<file path="src/rtl/lsu_pkg.sv">
// lsu_pkg: shared encodings and constants for the load/store unit
package lsu_pkg;
  localparam logic [2:0] F3_B  = 3'b000;
  localparam logic [2:0] F3_H  = 3'b001;
  localparam logic [2:0] F3_W  = 3'b010;
  localparam logic [2:0] F3_BU = 3'b100;
  localparam logic [2:0] F3_HU = 3'b101;
  localparam int STRB_W = 4;
  typedef enum logic [1:0] {IDLE, BUSY, DONE} lsu_state_t;
endpackage

</file>
<file path="src/rtl/lsu_align.sv">
// lsu_align: store lane steering, load extraction/extension and access legality
module lsu_align
  import lsu_pkg::*;
(
  input  logic [1:0]        lane,
  input  logic [2:0]        funct3,
  input  logic              mem_read,
  input  logic              mem_write,
  input  logic [31:0]       wdata,
  output logic [STRB_W-1:0] wstrb,
  output logic [31:0]       wdata_st,
  input  logic [1:0]        ld_lane,
  input  logic [2:0]        ld_funct3,
  input  logic [31:0]       rdata,
  output logic [31:0]       rdata_ext,
  output logic              illegal
);
  logic [7:0]  ld_byte;
  logic [15:0] ld_half;
  logic        bad_f3;
  logic        misalign;
  // load uses the lane/size latched at issue; store and check use the live request
  always_comb begin
    ld_byte   = 8'(rdata >> {ld_lane, 3'b000});
    ld_half   = ld_lane[1] ? rdata[31:16] : rdata[15:0];
    rdata_ext = ld_funct3 == F3_B  ? {{24{ld_byte[7]}}, ld_byte} :
                ld_funct3 == F3_BU ? {24'b0, ld_byte} :
                ld_funct3 == F3_H  ? {{16{ld_half[15]}}, ld_half} :
                ld_funct3 == F3_HU ? {16'b0, ld_half} : rdata;
    wstrb     = funct3 == F3_B ? 4'b0001 << lane :
                funct3 == F3_H ? (lane[1] ? 4'b1100 : 4'b0011) : 4'b1111;
    wdata_st  = funct3 == F3_B ? {4{wdata[7:0]}} :
                funct3 == F3_H ? {2{wdata[15:0]}} : wdata;
    bad_f3    = mem_write ? !(funct3 inside {F3_B, F3_H, F3_W}) :
                            !(funct3 inside {F3_B, F3_H, F3_W, F3_BU, F3_HU});
    misalign  = (funct3 == F3_H || funct3 == F3_HU) ? lane[0] :
                funct3 == F3_W ? |lane : 1'b0;
    illegal   = (mem_read | mem_write) & ((mem_read & mem_write) | bad_f3 | misalign);
  end
endmodule

</file>
<file path="src/rtl/load_store_unit.sv">
// load_store_unit: RV32I memory stage running a req/ack handshake with data memory
module load_store_unit
  import lsu_pkg::*;
#(
  parameter int DATA_WIDTH = 32,
  parameter int ADDR_WIDTH = 32
) (
  input  logic                  clk,
  input  logic                  rst,
  input  logic [ADDR_WIDTH-1:0] addr_i,
  input  logic [DATA_WIDTH-1:0] wdata_i,
  input  logic                  mem_read_i,
  input  logic                  mem_write_i,
  input  logic [2:0]            funct3_i,
  output logic [DATA_WIDTH-1:0] rdata_o,
  output logic                  stall_o,
  output logic                  err_o,
  output logic                  mem_req_o,
  output logic                  mem_we_o,
  output logic [ADDR_WIDTH-1:0] mem_addr_o,
  output logic [STRB_W-1:0]     mem_wstrb_o,
  output logic [DATA_WIDTH-1:0] mem_wdata_o,
  input  logic [DATA_WIDTH-1:0] mem_rdata_i,
  input  logic                  mem_ack_i
);
  lsu_state_t        state;
  logic [2:0]        f3_q;
  logic [1:0]        lane_q;
  logic              load_q;
  logic [STRB_W-1:0] wstrb;
  logic [31:0]       wdata_st;
  logic [31:0]       rdata_ext;
  logic              illegal;
  logic              access;

  lsu_align u_align (
    .lane      (addr_i[1:0]),
    .funct3    (funct3_i),
    .mem_read  (mem_read_i),
    .mem_write (mem_write_i),
    .wdata     (wdata_i),
    .wstrb     (wstrb),
    .wdata_st  (wdata_st),
    .ld_lane   (lane_q),
    .ld_funct3 (f3_q),
    .rdata     (mem_rdata_i),
    .rdata_ext (rdata_ext),
    .illegal   (illegal)
  );

  assign access  = mem_read_i | mem_write_i;
  assign stall_o = !rst && ((state == IDLE && access && !illegal) || state == BUSY);

  // handshake FSM with registered request fields, load result and error pulse
  always_ff @(posedge clk) begin
    if (rst) begin
      state       <= IDLE;
      f3_q        <= '0;
      lane_q      <= '0;
      load_q      <= 1'b0;
      rdata_o     <= '0;
      err_o       <= 1'b0;
      mem_req_o   <= 1'b0;
      mem_we_o    <= 1'b0;
      mem_addr_o  <= '0;
      mem_wstrb_o <= '0;
      mem_wdata_o <= '0;
    end else begin
      err_o <= 1'b0;
      case (state)
        IDLE: if (access) begin
          if (illegal) err_o <= 1'b1;
          else begin
            state       <= BUSY;
            f3_q        <= funct3_i;
            lane_q      <= addr_i[1:0];
            load_q      <= mem_read_i;
            mem_req_o   <= 1'b1;
            mem_we_o    <= mem_write_i;
            mem_addr_o  <= {addr_i[ADDR_WIDTH-1:2], 2'b00};
            mem_wstrb_o <= mem_write_i ? wstrb : '0;
            mem_wdata_o <= wdata_st;
          end
        end
        BUSY: if (mem_ack_i) begin
          state       <= DONE;
          mem_req_o   <= 1'b0;
          mem_we_o    <= 1'b0;
          mem_wstrb_o <= '0;
          if (load_q) rdata_o <= rdata_ext;
        end
        default: state <= IDLE;
      endcase
    end
  end
endmodule

</file>
<file path="config.mk">
export PLATFORM = ihp-sg13g2
export DESIGN_NAME = load_store_unit
export DESIGN_NICKNAME = d
export VERILOG_FILES = /design/src/rtl/lsu_pkg.sv /design/src/rtl/lsu_align.sv /design/src/rtl/load_store_unit.sv
export SDC_FILE = /design/constraint.sdc
export NUM_CORES = 1
export LEC_CHECK = 0
export BUFFER_PORTS_ARGS = -buffer_cell sg13g2_buf_2
export CORE_MARGIN = 22
export CORE_UTILIZATION = 35
export CTS_BUF_LIST = sg13g2_buf_4 sg13g2_buf_8
export CTS_CLUSTER_SIZE = 8
export DETAILED_ROUTE_END_ITERATION = 16
export GPL_ROUTABILITY_DRIVEN = 0
export MAX_ROUTING_LAYER = Metal4
export PLACE_DENSITY = 0.61
export SLEW_MARGIN = 20
export SYNTH_ARGS = -nofsm -noshare
export SYNTH_HDL_FRONTEND = slang
export SYNTH_SLANG_ARGS = --single-unit
</file>
<file path="constraint.sdc">
create_clock -name clk -period 1.3 [get_ports clk]
set_input_delay 0.195 -clock clk [delete_from_list [all_inputs] [get_ports clk]]
set_output_delay 0.195 -clock clk [all_outputs]
set_load 0.05 [all_outputs]
</file>
==> metrics.cfg, run 1 <==
[logic_synthesis]
seq_area_frac_synth_pct = 45.52
yosys.cell_count.top_type = nor2b_1
yosys_warnings = 1
yosys-top-cells-count = 120 x nor2b_1, 109 x dfrbpq_1, 80 x mux2_1, 40 x a21oi_1, 36 x inv_1
synth-seq-cells = 109
yosys-top-cells-area = dfrbpq_1 46%, mux2_1 12%, nor2b_1 9.3%, a221oi_1 4.1%, a21oi_1 3.1%
synth_ff_type = dfrbpq_1
synth_area_sq_um = 11730
synthDistinctLibCells = 34
syn_inst = 654
avgSynthCellArea_sq_um = 17.94
synth_top_area_cell = dfrbpq_1
synth_top_area_share_pct = 45.52

[detailed_routing]
wl_per_cell_microns = 27.88
vias = 5409
drc_errors = 0
dr_wl_metal3_microns = 13780
dr_wl_metal4_microns = 727
wirelength_microns = 28220
drtIter0Drc = 286
antenna_left = 0
wl_metal2_microns = 13710
first_pass_iters = 4
routed_via_density = 5.345

[clock_network]
cts_tree = built
ctsHoldBuffers = 0
cts_root_buf = buf_8
cts_sinks = 109
numCtsBuffers = 17
clk_pin_slew_ns = 0.03
cts-htree-levels = 4
clock_latency_ns = 0.23
cts.path.max_buffers = 2

[grt]
grt_max_degree = 17
antenna_found_initial = 0
grt_pass1_wl_microns = 41720
grt_pass1_vias = 5893
grt_use_total_pct = 10.07
overflow = 0

[setup_path]
path_max_fanout = 4
startpoint_type = flip-flop
rrSetupSlack_ns = 0.11
crit_arrival_ns = 1.02
worstPathRequired_ns = 1.11
worst_setup_path_end_kind = output port
critPathKind = reg2out

[layout]
layout.nets = 1115
drive_above_1_share_pct = 25.59
final_cells = 1012
syn2layout_area_growth_pct = 24.88
n_antenna_cell = 0

[placed_design]
portBuffers = 205
dp_hpwl_microns = 23620
placedCellCount = 991
dp_slack_ns = 0.02537

[pwr]
ir_worst_vdd_mv = 6.909
powerDensity_nw_per_um2 = 529.8
leakagePower_nw = 1224

[timing]
tns_ns = 0
finalHoldViolCount = 0
relSlewSlack_pct = 87.36
worstMarginPinSlew_ns = 0.3168
fin_skew_ns = 0.003718
holdWs_ns = 0.1645
slew_violations = 0
drv_fanout = 1
fin_crit_sh_pct = 93.27
setup_viol_count_final = 0
fin_crit_ns = 1.213
setup_slack_ns = 0.08747
max_clock_freq_mhz = 824.7

[floorplanning]
die_y_microns = 227.1
fp.dieW_microns = 227.1
ios = 208
tapCellCount = 0
initial_core_util_pct = 35.36
rows = 48
core_area_sq_um = 33180
die-area_sq_um = 51570

[worst_hold_path]
min_path_type = in2reg

[status]
status = finished with violations
violations = max-fanout violations

[run]
cap_violations = 0

## cell usage in the layout, fill, tap and decap left out, types with 6 or more instances in the layout
cell type    n
nor3_1      19
dfrbpq_1   109
tiehi      109
a21o_1      16
buf_8       21
buf_4        6
nor2_1      16
a22oi_1      8
o21ai_1     25
nor2b_1    120
buf_2      222
inv_1       39
nand2b_1    22
mux4_1       8
nand4_1      9
or2_1        7
a21oi_1     39
a221oi_1    33
mux2_1      80
nand2_1     21
buf_1       59
## sequential cells by signal, indices dropped and copies added (netlist names), 2 cells and up
signal and flops:
lane_q 2, rdata_o 32, f3_q 3, mem_wdata_o 32
mem_wstrb_o 4, state 2, mem_addr_o 30
## worst paths after layout
check / cells after the start / to / from
hold reg to reg: 2 / mem_req_o / mem_req_o
setup / recovery: 5 / stall_o / state[1]
setup reg to reg: 6 / mem_addr_o[26] / state[1]
hold / removal: 3 / state[1] / mem_ack_i
## worst max-delay path, stage by stage (launching register included)
cell,delay [ns]
dfrbpq_1,0.19
nor2_2,0.10
o21ai_1,0.11
or3_1,0.18
a21oi_2,0.10
buf_8,0.11
## cell families (layout without fill, tap and decap cells)
group	after synthesis	in the layout	synth area share (%)
and+or+nand+nor	234	234	18.19
AOI/OAI and AO/OA	123	123	11.71
DFF	109	109	45.52
buffers and inverters	98	347	9.496
muxes	88	88	14.97
other	2	111	0.1237
## power by group
group	switching [W]	internal (W)
clock network	0.000809	0.000961
registers	0.0000503	0.00472
logic	0.000687	0.000529
total	0.00155	0.00621
## what timing repair did
action	CTS	global route
gates resized for setup	4	3
setup buffers	0	1
setup endpoints to repair	1	3
pin swaps	0	1
## through the flow
step	total power [W]	utilization (%)	area (sq um)
after detailed placement	0.006033	42.76	14190
after global routing	0.008061	44.15	14650
after CTS	0.007851	44.08	14630
after global placement	0.006023	42.76	14190
final	0.007762	44.15	14650
after floorplan	0.005717	-	12520
## cell type report
type                            instances  area [sq um]
Fill cell                            2065         18530
Sequential cell                       109          5340
Clock buffer                           17         401.0
Timing Repair Buffer                  291          2624
Multi-Input combinational cell        445          5269
Tie cell                              111         805.6
Inverter                               36         196.0
Clock inverter                          3         16.33
## layer usage
metal   share of wire, %  GRT usage (%)  vias to the layer above
Metal1                 -              -                     2947
Metal2                49          16.76                     2364
Metal3                49          12.66                       98
Metal4               2.6        0.03433                        0
Metal5                 0              -                        -
No activity file was read; power rests on OpenSTA's default activity.
==> inputs of run 2 (changes only) <==
- RECOVER_POWER: unset -> 50
==> run 2 against run 1 <==
- the run still ends with max-fanout violations unresolved
- power is 0.41% lower
- register-to-register slack about the same
- cell area decreased by 1.3%
- non-clock buffer count unchanged
- critical path depth did not move
- final cell count did not move
- wire length is 0.29% lower
- maximum frequency rose by 0.23%
- critical path type unchanged
- first-iteration DRC count down 4.5%
- clock skew about the same
- largest power group unchanged
==> metrics.cfg, run 2 (synthesized netlist as in run 1, its figures left out) <==
[status]
status = finished with violations
violations = max-fanout violations

[setup_path]
worstPathRequired_ns = 1.11  ; about the same
crit_chain = nor2_2, o21ai_1, or3_1, a21oi_2, buf_8
critPathKind = reg2out
max_stage_delay_ns = 0.19  ; about the same
timing.rr.start = state[1]
worst_setup_path_end_kind = output port
critPathSlowestCell = dfrbpq_1
startpoint_type = flip-flop
crit_arrival_ns = 1.01  ; about the same
critPathLaunch = state[1]
path_max_fanout = 4  ; unchanged

[run]
cap_violations = 0  ; unchanged

[detailed_routing]
first_pass_iters = 4  ; unchanged
antenna_left = 0  ; unchanged
drtIter0Drc = 273  ; -4.5%
wl_per_cell_microns = 27.80  ; -0.29%
drc_errors = 0  ; unchanged
wl_metal2_microns = 13550  ; -1.2%
dr_wl_metal3_microns = 13820  ; +0.30%
dr_wl_metal4_microns = 761  ; +4.7%
routed_via_density = 5.363  ; +0.33%
vias = 5427  ; +0.33%
routed.top_layer = Metal4
wirelength_microns = 28130  ; -0.29%

[floorplanning]
rows = 48  ; unchanged
tapCellCount = 0  ; unchanged
die-area_sq_um = 51570  ; unchanged
core_area_sq_um = 33180  ; unchanged
fp.dieW_microns = 227.1  ; unchanged
die_y_microns = 227.1  ; unchanged
ios = 208  ; unchanged
initial_core_util_pct = 35.36  ; unchanged

[clock_network]
clock_latency_ns = 0.24  ; about the same
clk_pin_slew_ns = 0.03  ; about the same
cts_root_buf = buf_8
ctsHoldBuffers = 0  ; unchanged
cts.path.max_buffers = 2  ; unchanged
cts-htree-levels = 4  ; unchanged
numCtsBuffers = 17  ; unchanged
cts_tree = built
cts_sinks = 109  ; unchanged

[timing]
fin_crit_sh_pct = 93.06  ; -0.21 points
tns_ns = 0  ; unchanged
worstMarginPinSlew_ns = 0.3102  ; -0.006671 ns
holdWs_ns = 0.1643  ; -0.0001940 ns
drv_fanout = 1  ; unchanged
fin_skew_ns = 0.003969  ; +0.0002508 ns
setup_viol_count_final = 0  ; unchanged
relSlewSlack_pct = 87.63  ; +0.27 points
fin_crit_ns = 1.210  ; -0.002756 ns
setup_slack_ns = 0.09023  ; +0.002756 ns
slew_violations = 0  ; unchanged
max_clock_freq_mhz = 826.6  ; +0.23%
finalHoldViolCount = 0  ; unchanged

[placed_design]
dp_slack_ns = 0.02537  ; unchanged
dp_hpwl_microns = 23620  ; unchanged
portBuffers = 205  ; unchanged

[layout]
layout_commonest_cell = buf_1
syn2layout_area_growth_pct = 23.32
n_antenna_cell = 0  ; unchanged
layout.nets = 1115  ; unchanged
postLayoutCoreUtil_pct = 43.60  ; -0.55 points
reg.largest.list = mem_wdata_o: 32 flops, rdata_o: 32 flops, mem_addr_o: 30 flops
drive_above_1_share_pct = 15.61  ; -10 points
mostFrequentLayoutCells = 160 x buf_1, 121 x buf_2, 120 x nor2b_1

[pwr]
leakagePower_nw = 1223  ; about the same
ir_worst_vdd_mv = 6.919  ; +0.14%
powerDensity_nw_per_um2 = 534.3  ; +0.85%
switching_share_pct = 19.97  ; +0.043 points
p_sw_w = 0.001544  ; -0.20%
p_clk_share_pct = 22.9  ; about the same
seqPwrFrac_pct = 61.7  ; +0.2 points
p_comb_share_pct = 15.3  ; -0.4 points
intPower_w = 0.006185  ; -0.47%

[grt]
overflow = 0  ; unchanged
grt_max_degree = 17  ; unchanged
grt_pass1_vias = 5893  ; unchanged
grt_use_total_pct = 10.07  ; unchanged
grt_pass1_wl_microns = 41720  ; unchanged
antenna_found_initial = 0  ; unchanged

[worst_hold_path]
min_from = mem_ack_i
min_path_type = in2reg

==> run 2: cell count changes in the layout (fill, tap and decap cells not counted) <==
cell,change
buf_1,+101
buf_2,-101
==> run 2: stage by stage <==
| stage | power (W) | cell area [sq um] | cells |
|---|---|---|---|
| floorplan | 0.005717 | 12520 | 763 |
| global placement | 0.006023 | 14190 | 991 |
| detailed placement | 0.006033 | 14190 | 991 |
| CTS | 0.007851 | 14630 | 1011 |
| global route | 0.008032 | 14470 | 1012 |
| finish | 0.007730 | 14470 | 1012 |
==> run 2: critical path: cells and delay by family, from the launching register on <==
| family | cells | cell delay, ns |
|---|---|---|
| AND/OR/NAND/NOR | 2 | 0.28 |
| buffers and inverters | 1 | 0.11 |
| flip-flops | 1 | 0.19 |
| AO/OA/AOI/OAI | 2 | 0.20 |
==> run 2: path summary, 6_finish.rpt <==
| path | endpoint | slack [ns] | depth (start not counted) |
|---|---|---|---|
| max | stall_o | 0.09 | 5 |
| min | state[1] | 0.16 | 3 |
| min reg2reg | mem_req_o | 0.30 | 2 |
| max reg2reg | mem_addr_o[26] | 0.12 | 6 |
==> run 2: area by class of cell <==
class                      count  area, sq um
inverter                      36        196.0
sequential                   109         5340
fill                        2101        18710
multi-input combinational    445         5269
timing repair buffer         291         2440
clock inverter                 3        16.33
clock buffer                  17        401.0
tie                          111        805.6
==> run 2: power by group through the flow <==
| stage | Combinational [W] | Clock, W | Sequential [W] |
|---|---|---|---|
| 2_1_floorplan | 0.000697 | 0 | 0.00502 |
| 3_3_place_gp | 0.00120 | 0 | 0.00482 |
| 3_5_place_dp | 0.00121 | 0 | 0.00482 |
| 4_1_cts | 0.00121 | 0.00186 | 0.00478 |
| 5_1_grt | 0.00128 | 0.00196 | 0.00478 |
| 6_report | 0.00119 | 0.00177 | 0.00477 |
==> run 2: routing by layer <==
| metal | GRT usage [%] | up-vias |
|---|---|---|
| Metal4 | 0.03433 | 0 |
| Metal1 | - | 2944 |
| Metal5 | - | - |
| Metal3 | 12.66 | 85 |
| Metal2 | 16.76 | 2398 |
==> run 2: what timing repair did <==
action	in CTS	in global routing
endpoints found under the setup margin	1	3
pin swaps	0	1
setup buffers	0	1
resized for setup	4	3
==> inputs of run 3 (changes only) <==
- CELL_PAD_IN_SITES_DETAIL_PLACEMENT: unset -> 0
- CELL_PAD_IN_SITES_GLOBAL_PLACEMENT: unset -> 1
- HOLD_SLACK_MARGIN: unset -> 0.12
- PLACE_DENSITY: 0.61 -> 0.74
==> run 3 against run 2 <==
- the flow still finishes with violations (max-fanout violations)
- setup slack improved by 0.026 ns
- non-clock buffer count increased by 6
- cell area increased by 0.51%
- largest cell class unchanged
- highest routed layer unchanged
==> metrics.cfg, run 3 (synthesized netlist as in run 1, its figures left out) <==
[pwr]
design_power_total_w = 0.007777  ; +0.60%
ir_worst_vdd_mv = 17.29  ; +150%
leakagePower_nw = 1220  ; -0.24%
powerDensity_nw_per_um2 = 534.8  ; about the same

[clock_network]
cts-htree-levels = 4  ; unchanged
ctsHoldBuffers = 0  ; unchanged
clk_pin_slew_ns = 0.04  ; about the same
numCtsBuffers = 17  ; unchanged
cts_root_buf = buf_8
cts_tree = built
cts.path.max_buffers = 2  ; unchanged
cts_sinks = 109  ; unchanged
clock_latency_ns = 0.24  ; about the same

[grt]
grt_max_degree = 17  ; unchanged
overflow = 0  ; unchanged
top_usage_layer = Metal2
metal3_usage_pct = 12.38  ; -0.28 points
grt.metal2_usage_pct = 17.52  ; +0.76 points
grt_pass1_vias = 6024  ; +2.2%
grt_use_total_pct = 10.20  ; +0.14 points
grtUsagemetal4_pct = 0.07723  ; +0.043 points
antenna_found_initial = 0  ; unchanged
grt_pass1_wl_microns = 42050  ; +0.80%

[layout]
fillers = 2117  ; +0.76%
mostFrequentLayoutCells = 173 x buf_1, 121 x nor2b_1, 114 x buf_2
drive_above_1_share_pct = 14.64  ; -0.98 points
syn2layout_area_growth_pct = 23.96
layout_commonest_cell = buf_1
layout.nets = 1121  ; +0.54%
n_antenna_cell = 0  ; unchanged
reg.largest.list = mem_wdata_o: 32 flops, rdata_o: 32 flops, mem_addr_o: 30 flops

[timing]
fin_crit_ns = 1.184  ; -0.02618 ns
fin_crit_sh_pct = 91.05  ; -2.0 points
setup_viol_count_final = 0  ; unchanged
max_clock_freq_mhz = 844.9  ; +2.2%
finalHoldViolCount = 0  ; unchanged
slew_violations = 0  ; unchanged
relSlewSlack_pct = 88.13  ; +0.50 points
fin_skew_ns = 0.004775  ; +0.0008059 ns
drv_fanout = 1  ; unchanged
worstMarginPinSlew_ns = 0.2976  ; -0.01251 ns
rsz0062_at_grt = no
tns_ns = 0  ; unchanged

[detailed_routing]
routed_via_density = 5.345  ; -0.33%
wl_metal2_microns = 14440  ; +6.6%
dr_wl_metal3_microns = 13490  ; -2.4%
antenna_left = 0  ; unchanged
wirelength_microns = 28370  ; +0.84%
drtIter0Drc = 268  ; -1.8%
drc_errors = 0  ; unchanged
wl_per_cell_microns = 27.87  ; +0.24%
vias = 5441  ; +0.26%
dr_wl_metal4_microns = 445  ; -42%
first_pass_iters = 4  ; unchanged

[status]
status = finished with violations
violations = max-fanout violations

[placed_design]
portBuffers = 205  ; unchanged
dp_hpwl_microns = 23550  ; -0.30%

[setup_path]
worst_setup_path_end_kind = flip-flop
critPathLaunch = lane_q[0]
path_max_fanout = 7  ; +3
critPathKind = reg2reg
critPathSlowestCell = dfrbpq_1
path_buf_inv = 2  ; +1
startpoint_type = flip-flop
max_stage_delay_ns = 0.28  ; +0.09 ns
crit_family = compound AO/OA/AOI/OAI gates
crit_arrival_ns = 1.31  ; +0.30 ns
worstPathRequired_ns = 1.42  ; +0.31 ns
timing.rr.start = lane_q[0]
crit_chain = buf_2, mux4_1, inv_1, a221oi_1, a21o_1

[worst_hold_path]
min_from = mem_ack_i
min_path_type = in2reg

[floorplanning]
fp.dieW_microns = 227.1  ; unchanged
tapCellCount = 0  ; unchanged
rows = 48  ; unchanged
core_area_sq_um = 33180  ; unchanged
ios = 208  ; unchanged
initial_core_util_pct = 35.36  ; unchanged
die_y_microns = 227.1  ; unchanged
die-area_sq_um = 51570  ; unchanged

[run]
cap_violations = 0  ; unchanged

run 3: cell types whose count changed in the layout (fill, tap and decap cells not counted):
cell and change:
nor2b_2 -1, buf_16 +1, buf_4 -4, nor4_2 -1, nor4_1 +1, buf_2 -7
buf_8 +3, nor2b_1 +1, buf_1 +13
run 3: per-layer routing:
| metal | vias up | part of all wire [%] |
|---|---|---|
| Metal4 | 0 | 1.6 |
| Metal3 | 66 | 48 |
| Metal2 | 2416 | 51 |
| Metal1 | 2959 | - |
| Metal5 | - | 0 |
run 3: worst paths after layout:
path	depth (start not counted)	slack [ns]	to
hold reg to reg	2	0.30	rdata_o[12]
setup reg to reg	5	0.12	rdata_o[3]
hold / removal	3	0.15	state[1]
setup / recovery	5	0.12	rdata_o[3]
run 3: layout make-up:
cell class | count | area [sq um] | share of cell area (%)
Timing Repair Buffer | 297 | 2529 | 17.39
Sequential cell | 109 | 5340 | 36.72
Tie cell | 111 | 805.6 | 5.540
Multi-Input combinational cell | 445 | 5255 | 36.13
Clock inverter | 3 | 16.33 | 0.1123
Inverter | 36 | 196.0 | 1.347
Clock buffer | 17 | 401.0 | 2.757
run 3: what timing repair did:
action / 4_1_cts / 5_1_grt
setup buffers: 2 / 0
resized for setup: 3 / 0
endpoints found under the setup margin: 1 / 1
pin swaps: 1 / 2
run 3: power breakdown:
part | internal [W] | switching (W)
clock network | 0.000962 | 0.000832
registers | 0.00472 | 0.0000493
logic | 0.000516 | 0.000693
total | 0.00620 | 0.00157
run 3: stage by stage:
stage | utilization, % | worst slack (ns) | hold WS, ns | std cells | area (sq um)
finish | 43.83 | 0.1164 | 0.1490 | 1018 | 14540
global route | 43.83 | 0.002942 | 0.1337 | 1018 | 14540
CTS | 44.42 | 0.04739 | 0.1293 | 1018 | 14740
detailed placement | 43.06 | 0.03827 | 0.2922 | 996 | 14290
global placement | 43.06 | 0.05017 | 0.2945 | 996 | 14290
floorplan | - | 0.005664 | 0.2894 | 763 | 12520
run 3: worst register-to-register path: cells and delay by family, from the launching register on:
kind            cells  stage delay [ns]
buf+inv             2             0.28
flops               1             0.28
compound gates      2             0.31
mux                 1             0.21
